### config.mk
export PLATFORM = asap7
export DESIGN_NAME = topology_loader
export DESIGN_NICKNAME = d
export VERILOG_FILES = /design/src/rtl/topology_loader.sv
export SDC_FILE = /design/constraint.sdc
export NUM_CORES = 1
export LEC_CHECK = 0
export ABC_AREA = 1
export BUFFER_PORTS_ARGS = -buffer_cell BUFx2_ASAP7_75t_R
export CAP_MARGIN = 20
export CORE_AREA = 1.5 1.5 17.5 13
export CORNER = BC
export DETAILED_ROUTE_END_ITERATION = 16
export DIE_AREA = 0 0 19 14.5
export PLACE_DENSITY = 0.85
export SYNTH_ARGS = -nofsm -noshare
export SYNTH_HDL_FRONTEND = slang
export SYNTH_SLANG_ARGS = --single-unit
### constraint.sdc
# times in ps, capacitances in fF
create_clock -name clk_i -period 220 [get_ports clk_i]
set_input_delay 11 -clock clk_i [delete_from_list [all_inputs] [get_ports clk_i]]
set_output_delay 11 -clock clk_i [all_outputs]
set_load 1 [all_outputs]
### src/rtl/topology_loader.sv
// topology_loader: streams topology words into a BRAM, then reads every word back
// and checks it against a shadow copy, reporting sticky error/mismatch status.
module topology_loader #(
  parameter int ADDR_LEN = 2,
  parameter int DATA_LEN = 16
) (
  input  logic                clk_i,
  input  logic                reset_i,
  input  logic                start_i,
  input  logic [ADDR_LEN:0]   num_words_i,
  input  logic                s_valid_i,
  input  logic [DATA_LEN-1:0] s_data_i,
  output logic                s_ready_o,
  output logic                bram_ena_o,
  output logic                bram_wr_ena_o,
  output logic [ADDR_LEN-1:0] bram_addr_o,
  output logic [DATA_LEN-1:0] bram_data_o,
  input  logic [DATA_LEN-1:0] bram_data_i,
  output logic                busy_o,
  output logic                done_o,
  output logic                error_o,
  output logic                mismatch_o,
  output logic [ADDR_LEN-1:0] mismatch_addr_o
);
  localparam int DEPTH = 2**ADDR_LEN;
  localparam logic [ADDR_LEN:0] DEPTH_W = (ADDR_LEN+1)'(DEPTH);
  typedef enum logic [2:0] {IDLE, WRITE, VERIFY, DRAIN, DONE} state_t;
  state_t state, state_nxt;
  logic [ADDR_LEN:0] count, counter;
  logic [DATA_LEN-1:0] shadow [DEPTH];
  logic tag1_v, tag2_v;
  logic [ADDR_LEN-1:0] tag1_a, tag2_a;
  logic start_ok, hs, last, bad;
  assign start_ok  = start_i && num_words_i != '0 && num_words_i <= DEPTH_W;
  assign hs        = state == WRITE && s_valid_i;
  assign last      = counter == count - 1'b1;
  assign bad       = tag2_v && bram_data_i != shadow[tag2_a] && !mismatch_o;
  assign s_ready_o = state == WRITE;
  assign busy_o    = state != IDLE;
  assign done_o    = state == DONE;
  always_comb begin
    state_nxt = state;
    case (state)
      IDLE:    state_nxt = start_ok ? WRITE : start_i ? DONE : IDLE;
      WRITE:   state_nxt = hs && last ? VERIFY : WRITE;
      VERIFY:  state_nxt = last ? DRAIN : VERIFY;
      DRAIN:   state_nxt = tag1_v ? DRAIN : DONE;
      DONE:    state_nxt = IDLE;
      default: state_nxt = IDLE;
    endcase
  end
  always_ff @(posedge clk_i) state <= reset_i ? IDLE : state_nxt;
  always_ff @(posedge clk_i) if (hs) shadow[counter[ADDR_LEN-1:0]] <= s_data_i;
  always_ff @(posedge clk_i) begin
    if (reset_i) begin
      count           <= '0;
      counter         <= '0;
      bram_ena_o      <= 1'b0;
      bram_wr_ena_o   <= 1'b0;
      bram_addr_o     <= '0;
      bram_data_o     <= '0;
      tag1_v          <= 1'b0;
      tag2_v          <= 1'b0;
      tag1_a          <= '0;
      tag2_a          <= '0;
      error_o         <= 1'b0;
      mismatch_o      <= 1'b0;
      mismatch_addr_o <= '0;
    end else begin
      bram_ena_o    <= 1'b0;
      bram_wr_ena_o <= 1'b0;
      tag1_v        <= 1'b0;
      tag2_v        <= tag1_v;
      tag2_a        <= tag1_a;
      if (bad) begin
        mismatch_o      <= 1'b1;
        mismatch_addr_o <= tag2_a;
      end
      case (state)
        IDLE: begin
          if (start_ok) begin
            count           <= num_words_i;
            counter         <= '0;
            error_o         <= 1'b0;
            mismatch_o      <= 1'b0;
            mismatch_addr_o <= '0;
          end else if (start_i) begin
            error_o    <= 1'b1;
            mismatch_o <= 1'b0;
          end
        end
        WRITE: if (hs) begin
          bram_ena_o    <= 1'b1;
          bram_wr_ena_o <= 1'b1;
          bram_addr_o   <= counter[ADDR_LEN-1:0];
          bram_data_o   <= s_data_i;
          counter       <= last ? '0 : counter + 1'b1;
        end
        VERIFY: begin
          bram_ena_o  <= 1'b1;
          bram_addr_o <= counter[ADDR_LEN-1:0];
          tag1_v      <= 1'b1;
          tag1_a      <= counter[ADDR_LEN-1:0];
          counter     <= last ? '0 : counter + 1'b1;
        end
        default: ;
      endcase
    end
  end
endmodule

==> metrics, run 1 <==
clk sink count=103; max_cap viols=0; Synth Warn #=1; worst-case clock buffer depth=2; post-route cell area=approximately 110 um^2; Final period util=1.040; Final Hold Slack=between 1 and 1.5 ps; Post-Route WL=~2000 um; largest net degree at the start of global routing=33; top-area cell type share of the netlist area=0.3086; Row Count=42; TNS Setup=-19.97 ps; TritonCTS clock tree=built; Placed Area=106.3 um^2; core region area=181.3 um^2; Routed M2 length=784 um; Critical Path RT=263 ps; Clk Latency, worst-skew pair=53 ps; # IOs=66; worst setup margin=-8.801 ps; Distinct cells, synth=31; Layout area overhead=17.29%; Min-Delay Path Class=in2reg; Pre-antenna DRT Iters=3; Die Y=14.50 um; first-pass GRT wire length=roughly 3300 um; Worst-Margin Slew=about 67 ps; count of input and output buffers=65; H-tree depth=3; Max-Slew Margin vs Limit=0.7920; vias in the first global route=between 6000 and 7000; drt via density=~6.5; width of the chip=between 15 and 20 um; share of layout cells above drive strength 1=0.3145; Crit Path Max Fanout=10; DRC viols=0; Synth Net Count=892; Initial Util=0.5369; FMAX=4371 MHz; 1st-iter DRT viols=62; Mapped Cells=853; Leak=78.54 nW; total CTS buffers=9; crit path DAT=272 ps; Die Outline Area=between 200 and 300 um^2; Reg clk slew, reported paths=25 ps; Seq/Total Area, Yosys=0.3086; GR Overflow Total=0; fin nets=approximately 1100; WS Path Type=reg2reg; Detail Route Antenna Nets=0; failing checks=negative setup slack; Syn Area/Cell=between 0.1 and 0.15 um^2; pwr dens=19740 nW/um^2; average wire per standard cell=1.799 um; post-DP HPWL=approximately 1500 um; Antenna diodes=0; FF+latch count, synth=103; RSZ-0062 raised after global routing=yes; Fin. Hold Viols=0; M3 WL=slightly above 900 um; type of destination of the critical path=register; Overall Global Routing Usage=0.09041; Yosys top cell by area=DFFHQNx1; DR WL M4=between 200 and 300 um; pre-CTS setup slack=-8.103 ps; status=complete, but fails checks; Vias=7223; synthesized cell area=97.32 um^2; Slew Limit Fails=0; final setup vio count=3; Final GP Congestion=about 0.58; root buffer cell=BUFx4; crit path launch type=register; top cells by area, synth=DFFHQNx1, NOR2x1, OAI21x1; Max VDD drop=around 8 mV; crit path time final=~230 ps; Max Clock Skew=5.723 ps
per-stage QoR:
stage / instances / total power, mW / utilization
after floorplan: 853 / 1.689 / -
after global placement: 1031 / 1.815 / 0.5867
after detailed placement: 1031 / 1.827 / 0.5867
after CTS: 1109 / 2.248 / 0.6288
after global routing: 1111 / 2.322 / 0.6297
final: 1111 / 2.254 / 0.6297
where the power goes:
part / total, mW / switching (mW) / internal [mW]
Sequential: 0.955 / 0.0660 / 0.889
Combinational: 0.876 / 0.481 / 0.395
Clock: 0.423 / 0.259 / 0.163
what timing repair did:
item / in CTS / in global routing
gates cloned: 2 / 1
gates resized for setup: 15 / 0
setup buffers: 2 / 0
setup endpoints to repair: 3 / 3
endpoints found under the hold margin: 83 / 1
hold buffers: 58 / 1
pin swaps: 3 / 4
sequential cells by signal (all words and copies together) (netlist names):
register,flops
tag2_v,1
count,3
counter,3
tag1_v,1
bram_ena_o,1
state,3
error_o,1
bram_addr_o,2
mismatch_o,1
bram_data_o,16
shadow,64
tag2_a,2
mismatch_addr_o,2
bram_wr_ena_o,1
tag1_a,2
cells in the mapped netlist, drive strengths merged:
| cell | instances |
|---|---|
| OA211 | 1 |
| NAND2 | 106 |
| OAI21 | 89 |
| OA21 | 43 |
| NAND3 | 2 |
| XOR2 | 7 |
| AOI21 | 44 |
| OR4 | 2 |
| DFFHQN | 103 |
| AND3 | 8 |
| NOR2 | 157 |
| BUF | 39 |
| INV | 168 |
| OA22 | 1 |
| OR3 | 4 |
| AO21 | 69 |
| NOR3 | 3 |
| AND2 | 6 |
| AOI211 | 1 |
placed cells by master, fill, tap and decap left out, types with 2 or more instances in the layout:
master and count:
NAND2x1 93, AND2x2 5, AOI21x1 44, INVx1 162, OR4x1 2, BUFx4 11
OR3x1 2, INVx5 3, NAND2x2 13, BUFx2 125, BUFx3 49, XOR2x2 7
NOR3x1 3, NAND3x1 2, OR3x2 2, OAI21x1 89, OA21x2 43, BUFx6f 15
NOR2x2 8, AO21x2 21, BUFx12f 5, DFFHQNx2 2, AND3x1 8, NOR2x1 149
INVx2 3, DFFHQNx1 101, AO21x1 48, BUFx4f 2
kinds of logic (layout without fill, tap and decap cells):
logic type / Yosys count / in the layout / synth area share
DFF: 103 / 103 / 0.3086
xor gates and xnor gates: 7 / 7 / 0.01154
AOI/OAI and AO/OA: 248 / 248 / 0.2742
buffers and inverters: 207 / 381 / 0.1329
and+or+nand+nor: 288 / 288 / 0.2728
path summary, 6_finish.rpt:
| check | startpoint | end | cells after the start | slack (ps) |
|---|---|---|---|---|
| hold reg to reg | tag1_a[1] | tag2_a[1] | 1 | 37 |
| setup / recovery | tag2_a[0] | mismatch_addr_o[1] | 13 | -9 |
| setup reg to reg | tag2_a[0] | mismatch_addr_o[1] | 13 | -9 |
| hold / removal | s_data_i[4] | bram_data_o[4] | 4 | 1 |
worst max-delay path, stage by stage (launching register included):
cell	delay (ps)
DFFHQNx2	51
BUFx12f	22
BUFx12f	18
NOR2x2	14
NOR2x1	10
NAND2x1	12
AOI21x1	9
NOR2x1	9
NOR2x1	9
NAND2x1	10
NOR2x1	11
AOI21x1	16
NOR2x1	14
NOR2x2	8
area by class of cell:
class	count	area, um^2
repair inverters	1	0.1166
clock inverters	4	0.6561
inverters	168	7.669
flip-flops and latches	103	30.06
well taps	84	2.449
clock buffers	12	1.341
fillers	889	67.11
repair buffers	196	17.15
multi-input cells	543	54.70
routing by layer:
| layer | vias up | part of all wire | GRT usage |
|---|---|---|---|
| M4 | 38 | 0.13 | 0.03509 |
| M6 | 0 | 0 | 0 |
| M3 | 406 | 0.46 | 0.1723 |
| M7 | - | 0 | 0 |
| M1 | 2965 | - | - |
| M2 | 3814 | 0.39 | 0.2156 |
| M5 | 0 | 0.023 | 0.01726 |
Power figures use the tool's default switching activity.
==> inputs of run 2 (changes only) <==
ABC_AREA = not set   (was 1)
CORE_AREA = 1.5 1.5 15.2 11.4   (was 1.5 1.5 17.5 13)
DIE_AREA = 0 0 16.7 12.9   (was 0 0 19 14.5)
PLACE_DENSITY = 0.86   (was 0.85)
SKIP_LAST_GASP = 1   (was not set)
==> metrics, run 2 <==
top-area cell type share of the netlist area=0.4220 (+0.1134); FMAX=4142 MHz (-5.2%); share of layout cells above drive strength 1=0.4488 (+0.1343); Final GP Congestion=0.5921 (+3.0%); Layout area overhead=20.22%; drt via density=6.963 (+7.1%); crit path launch type=register; crit path time final=241.4 ps (+12.63 ps); most common cell in the netlist=DFFHQNx1; Synth Net Count=585 (-34%); adder-cell share of the synthesized area=0 (unchanged); DRC viols=0 (unchanged); Overall Global Routing Usage=0.08949 (-0.0009177); Slowest-stage cell, CP=DFFHQNx1; CP max stage delay=49 ps (-2 ps); core region area=132.8 um^2 (-27%); most frequent cells in the layout=BUFx2, DFFHQNx1, AO21x1; dpl cells=683 (-34%); Leak=59.33 nW (-24%); Routed M2 length=597 um (-24%); Yosys top cell by area=DFFHQNx1; Clk Latency, worst-skew pair=51 ps (-2 ps); TritonCTS clock tree=built; Top delay family on crit path=compound AO/OA/AOI/OAI gates; pwr dens=27930 nW/um^2 (+41%); Synth Warn #=1 (unchanged); average wire per standard cell=2.062 um (+15%); Die Outline Area=215.4 um^2 (-22%); most frequent cells after synthesis=DFFHQNx1, AO21x1, INVx1; H-tree depth=3 (unchanged); Detail Route Antenna Nets=0 (unchanged); post-DP HPWL=1124 um (-23%); crit-path cells=BUFx6f, BUFx3, AND2x2, AO21x1, XOR2x1, AND2x2, AO21x1, AND5x2, AOI211x1, OA211x2; pre-CTS setup slack=-20.20 ps (-12.09 ps); main combinational cell family by area after synthesis=compound AO/OA/AOI/OAI gates; top cells by area, synth=DFFHQNx1, AO21x1, OA211x2; final setup vio count=3 (unchanged); worst setup margin=-21.43 ps (-12.63 ps); Fin. Hold Viols=0 (unchanged); xor and xnor area share after synthesis=0.05880 (+0.04726); # IOs=66 (unchanged); Initial Util=0.5359 (-0.001021); Final period util=1.097 (+0.05741); vias in the first global route=5034 (-27%); Pre-antenna DRT Iters=4 (+1); largest net degree at the start of global routing=33 (unchanged); r2r setup slk=-21 ps (-13 ps); root buffer cell=BUFx4; Worst Path Buf+Inv=2 (unchanged); DR WL M4=203 um (-21%); RSZ-0062 raised after global routing=yes; WS Path Type=reg2reg; type of destination of the critical path=register; synthesized cell area=71.17 um^2 (-27%); failing checks=negative setup slack; GR Overflow Total=0 (unchanged); Main synth FF type=DFFHQNx1; Post-Route WL=1559 um (-22%); 1st-iter DRT viols=124 (+100%); clk sink count=103 (unchanged); Max-Slew Margin vs Limit=0.6477 (-0.1443); max_cap viols=0 (unchanged); count of input and output buffers=65 (unchanged); Die Y=12.90 um (-11%); first-pass GRT wire length=2501 um (-24%); Crit Path Max Fanout=8 (-2); complex-gate fraction of the synthesized area=0.2504 (-0.02380); Final Power=2.390 mW (+6.0%); Largest register FFs=64 (unchanged); Syn Area/Cell=0.1303 um^2 (+14%); Reg clk slew, reported paths=24 ps (-2 ps); width of the chip=16.70 um (-12%); Min-Delay Path Class=in2reg; Post-synth ARST share=0 (unchanged); FF+latch count, synth=103 (unchanged); status=complete, but fails checks; Row Count=36 (-14%); Slew Limit Fails=0 (unchanged); M3 WL=721 um (-21%); crit path DAT=283 ps (+12 ps); simple-gate area share of the yosys netlist=0.1946 (-0.07818); Final Hold Slack=1.612 ps (+0.3124 ps); Worst-Margin Slew=112.7 ps (+46.17 ps); Max Clock Skew=4.289 ps (-1.433 ps); worst-case clock buffer depth=2 (unchanged); Antenna diodes=0 (unchanged); fin nets=718 (-32%); Post-Layout Cell Count=756 (-32%); Seq/Total Area, Yosys=0.4220 (+0.1134); final cell utilization of the core=0.6443 (+0.01452); total CTS buffers=9 (unchanged); commonest non-fill, non-tap cell in the layout=BUFx2; Distinct cells, synth=29 (-6.5%); Max VDD drop=6.557 mV (-17%); Critical Path RT=262 ps (about the same); Mapped Cells=546 (-36%); Vias=5264 (-27%)
-- run 2: kinds of logic (layout without fill, tap and decap cells) --
family / count (synthesis) / after routing
DFF: 103 / 103
buffers and inverters: 85 / 223
AOI/OAI and AO/OA: 178 / 178
and+or+nand+nor: 155 / 155
xor gates and xnor gates: 25 / 25
-- run 2: worst paths after layout --
kind               startpoint            endpoint  cells past startpoint
hold reg to reg     tag1_a[1]           tag2_a[1]                      1
setup / recovery    tag2_a[1]  mismatch_addr_o[1]                     10
hold / removal    s_data_i[6]        shadow[1][6]                      4
setup reg to reg    tag2_a[1]  mismatch_addr_o[1]                     10
-- run 2: per-layer routing --
metal | up-vias | global-route usage | share of wire
M4 | 43 | 0.02877 | 0.13
M1 | 2051 | - | -
M6 | 0 | 0 | 0
M7 | - | 0 | 0
M2 | 2808 | 0.2130 | 0.38
M5 | 0 | 0.01759 | 0.024
M3 | 362 | 0.1754 | 0.46
-- run 2: power by group --
| group | internal, mW | switching, mW | leakage (nW) |
|---|---|---|---|
| clock | 0.237 | 0.260 | 1.96 |
| combinational | 0.531 | 0.303 | 41.8 |
| sequential | 0.954 | 0.105 | 15.6 |
-- run 2: timing repair --
action                                 in CTS  in global routing
cloned                                      1                  0
setup endpoints to repair                   3                  3
pin swaps                                   1                  2
endpoints found under the hold margin      95                  0
setup buffers                               1                  1
gates resized for setup                     1                  4
hold buffers                               54                  0
-- run 2: metrics by stage --
step,cell area [um^2],setup TNS [ps]
3_3_place_gp,78.34,-38.44
2_1_floorplan,71.17,-25.92
4_1_cts,85.34,-48.68
3_5_place_dp,78.34,-54.21
6_report,85.56,-59.86
5_1_grt,85.56,-74.46
-- run 2: final cells by class --
class                   count  area, um^2
fillers                   618       47.24
repair buffers            154       12.26
inverters                  53       2.362
well taps                  72       2.100
flip-flops and latches    103       30.03
clock inverters             4       1.064
multi-input cells         358       35.91
clock buffers              12       1.823
-- run 2: tightest hold or removal path, delay by kind of cell --
kind | cells | cell delay, ps
buffers and inverters | 3 | 38
AOI/OAI and AO/OA | 1 | 16
==> inputs of run 3 (changes only) <==
CORE_AREA = 1.5 1.5 13.6 12.6   (was 1.5 1.5 15.2 11.4)
DIE_AREA = 0 0 15.1 14.1   (was 0 0 16.7 12.9)
PLACE_DENSITY = 0.87   (was 0.86)
clock period = 310 ps   (was 220 ps; I/O delays follow)
==> metrics, run 3 (same netlist as run 2, synthesis figures left out) <==
Die Outline Area=212.9 um^2 (-1.2%); 1st-iter DRT viols=87 (-30%); crit path launch type=register; Post-Layout Cell Count=739 (-2.2%); first-pass GRT wire length=2319 um (-7.3%); RSZ-0062 raised after global routing=no; cts hold-fix bufs=53 (-1.9%); count of input and output buffers=65 (unchanged); Overall Global Routing Usage=0.08450 (-0.004994); cell-internal power=1.251 mW (-27%); commonest non-fill, non-tap cell in the layout=BUFx2; drt via density=6.871 (-1.3%); post-route cell area=82.60 um^2 (-3.5%); Min-Delay Path Class=in2reg; Reg power frac=0.441 (-0.002); Crit Path Max Fanout=32 (+24); GR Overflow Total=0 (unchanged); Max VDD drop=6.851 mV (+4.5%); Antenna diodes=0 (unchanged); Top delay family on crit path=simple AND/OR/NAND/NOR gates; Slowest-stage cell, CP=DFFHQNx1; Critical Path RT=358 ps (+96 ps); Leak=55.14 nW (-7.1%); TNS Setup=0 ps (+59.86 ps); vias in the first global route=4771 (-5.2%); Slew Limit Fails=0 (unchanged); post_cts resized=0 (-1); Max-Slew Margin vs Limit=0.6498 (+0.002130); Worst-Margin Slew=112.1 ps (-0.6817 ps); type of destination of the critical path=register; fin nets=693 (-3.5%); area occupied by multi-input gates=35.85 um^2 (-0.16%); Initial Util=0.5472 (+0.01129); Die Y=14.10 um (+9.3%); Worst Path Buf+Inv=2 (unchanged); WS Path Type=reg2reg; Post-Route WL=1459 um (-6.4%); max_cap viols=0 (unchanged); clk sink count=103 (unchanged); Psw=0.4499 mW (-33%); Final Hold Slack=1.780 ps (+0.1678 ps); Clk Latency, worst-skew pair=50 ps (about the same); Row Count=40 (+11%); Sw Share=0.2646 (-0.01487); Largest register FFs=64 (unchanged); average wire per standard cell=1.974 um (-4.3%); Detail Route Antenna Nets=0 (unchanged); Vias=5078 (-3.5%); Reg clk slew, reported paths=22 ps (about the same); Pre-antenna DRT Iters=4 (unchanged); H-tree depth=3 (unchanged); crit-path cells=INVx1, AND3x1, AND2x2, AND3x1, BUFx3, NOR2x1, AO21x1; status=complete, no violations; most frequent cells in the layout=BUFx2, DFFHQNx1, AO21x1; core region area=130.1 um^2 (-2.1%); CP max stage delay=54 ps (+5 ps); crit path DAT=310 ps (+26 ps); Placed Area=76.18 um^2 (-2.8%); combinational power share=0.339 (-0.010); postcts setup bufs=0 (-1); post-DP HPWL=1032 um (-8.3%); pwr dens=20590 nW/um^2 (-26%); FMAX=3819 MHz (-7.8%); Clock Power Share=0.221 (+0.013); Final GP Congestion=0.5421 (-8.4%); FF+latch area=30.03 um^2 (unchanged); final setup vio count=0 (-3); TritonCTS clock tree=built; Fin. Hold Viols=0 (unchanged); total CTS buffers=9 (unchanged); Layout area overhead=16.06%; Final period util=0.8446 (-0.2528); worst-case clock buffer depth=2 (unchanged); # IOs=66 (unchanged); fillers=628 (+1.6%); dpl cells=669 (-2.0%); cell repeated most along the worst path=AND3x1; width of the chip=15.10 um (-9.6%); DRC viols=0 (unchanged); largest net degree at the start of global routing=33 (unchanged); Max Clock Skew=4.151 ps (-0.1382 ps); root buffer cell=BUFx4; final cell utilization of the core=0.6351 (-0.009179); crit path time final=261.8 ps (+20.41 ps); share of layout cells above drive strength 1=0.4279 (-0.02091)
run 3: cell types whose count changed in the layout (fill, tap and decap cells not counted), moves of 3 or more:
cell          change
BUFx3            -16
BUFx6f            -9
CKINVDCx5p33      -3
INVx3             +3
run 3: worst paths after layout:
path                            slack [ps]  startpoint  cells after the start           end
worst max-delay path                    48    state[0]                      7  shadow[1][3]
worst max register to register          48    state[0]                      7  shadow[1][3]
worst min-delay path                     2     reset_i                      4    mismatch_o
worst min register to register          36   tag1_a[1]                      1     tag2_a[1]
run 3: worst reg2reg max path, stage by stage, from the launching register on:
cell	delay, ps
DFFHQNx1	54
INVx1	23
AND3x1	45
AND2x2	34
AND3x1	21
BUFx3	32
NOR2x1	33
AO21x1	18
run 3: final cells by class:
class                           count  share of cell area
Sequential cell                   103              0.3636
Timing Repair Buffer              129              0.1156
Multi-Input combinational cell    358              0.4341
Clock inverter                      2            0.001765
Clock buffer                       14             0.02824
Inverter                           53             0.02842
Tap cell                           80             0.02824
run 3: power by group through the flow:
stage | registers [mW] | logic [mW] | clock network (mW)
2_1_floorplan | 0.760 | 0.505 | 0
3_3_place_gp | 0.769 | 0.551 | 0
3_5_place_dp | 0.770 | 0.558 | 0
4_1_cts | 0.749 | 0.575 | 0.377
5_1_grt | 0.755 | 0.602 | 0.391
6_report | 0.749 | 0.576 | 0.375
run 3: metal layers:
| metal | up-vias | wire length, um | global-route usage |
|---|---|---|---|
| M5 | 0 | 57 | 0.02661 |
| M2 | 2716 | 555 | 0.1903 |
| M4 | 49 | 146 | 0.02554 |
| M1 | 2006 | - | - |
| M6 | 0 | 0 | 0 |
| M3 | 307 | 699 | 0.1694 |
| M7 | - | 0 | 0 |
run 3: metrics by stage:
stage	setup slack, ps	power, mW
2_1_floorplan	76.43	1.264
4_1_cts	55.34	1.701
3_5_place_dp	52.24	1.328
3_3_place_gp	56.60	1.320
5_1_grt	44.39	1.747
6_report	48.16	1.700
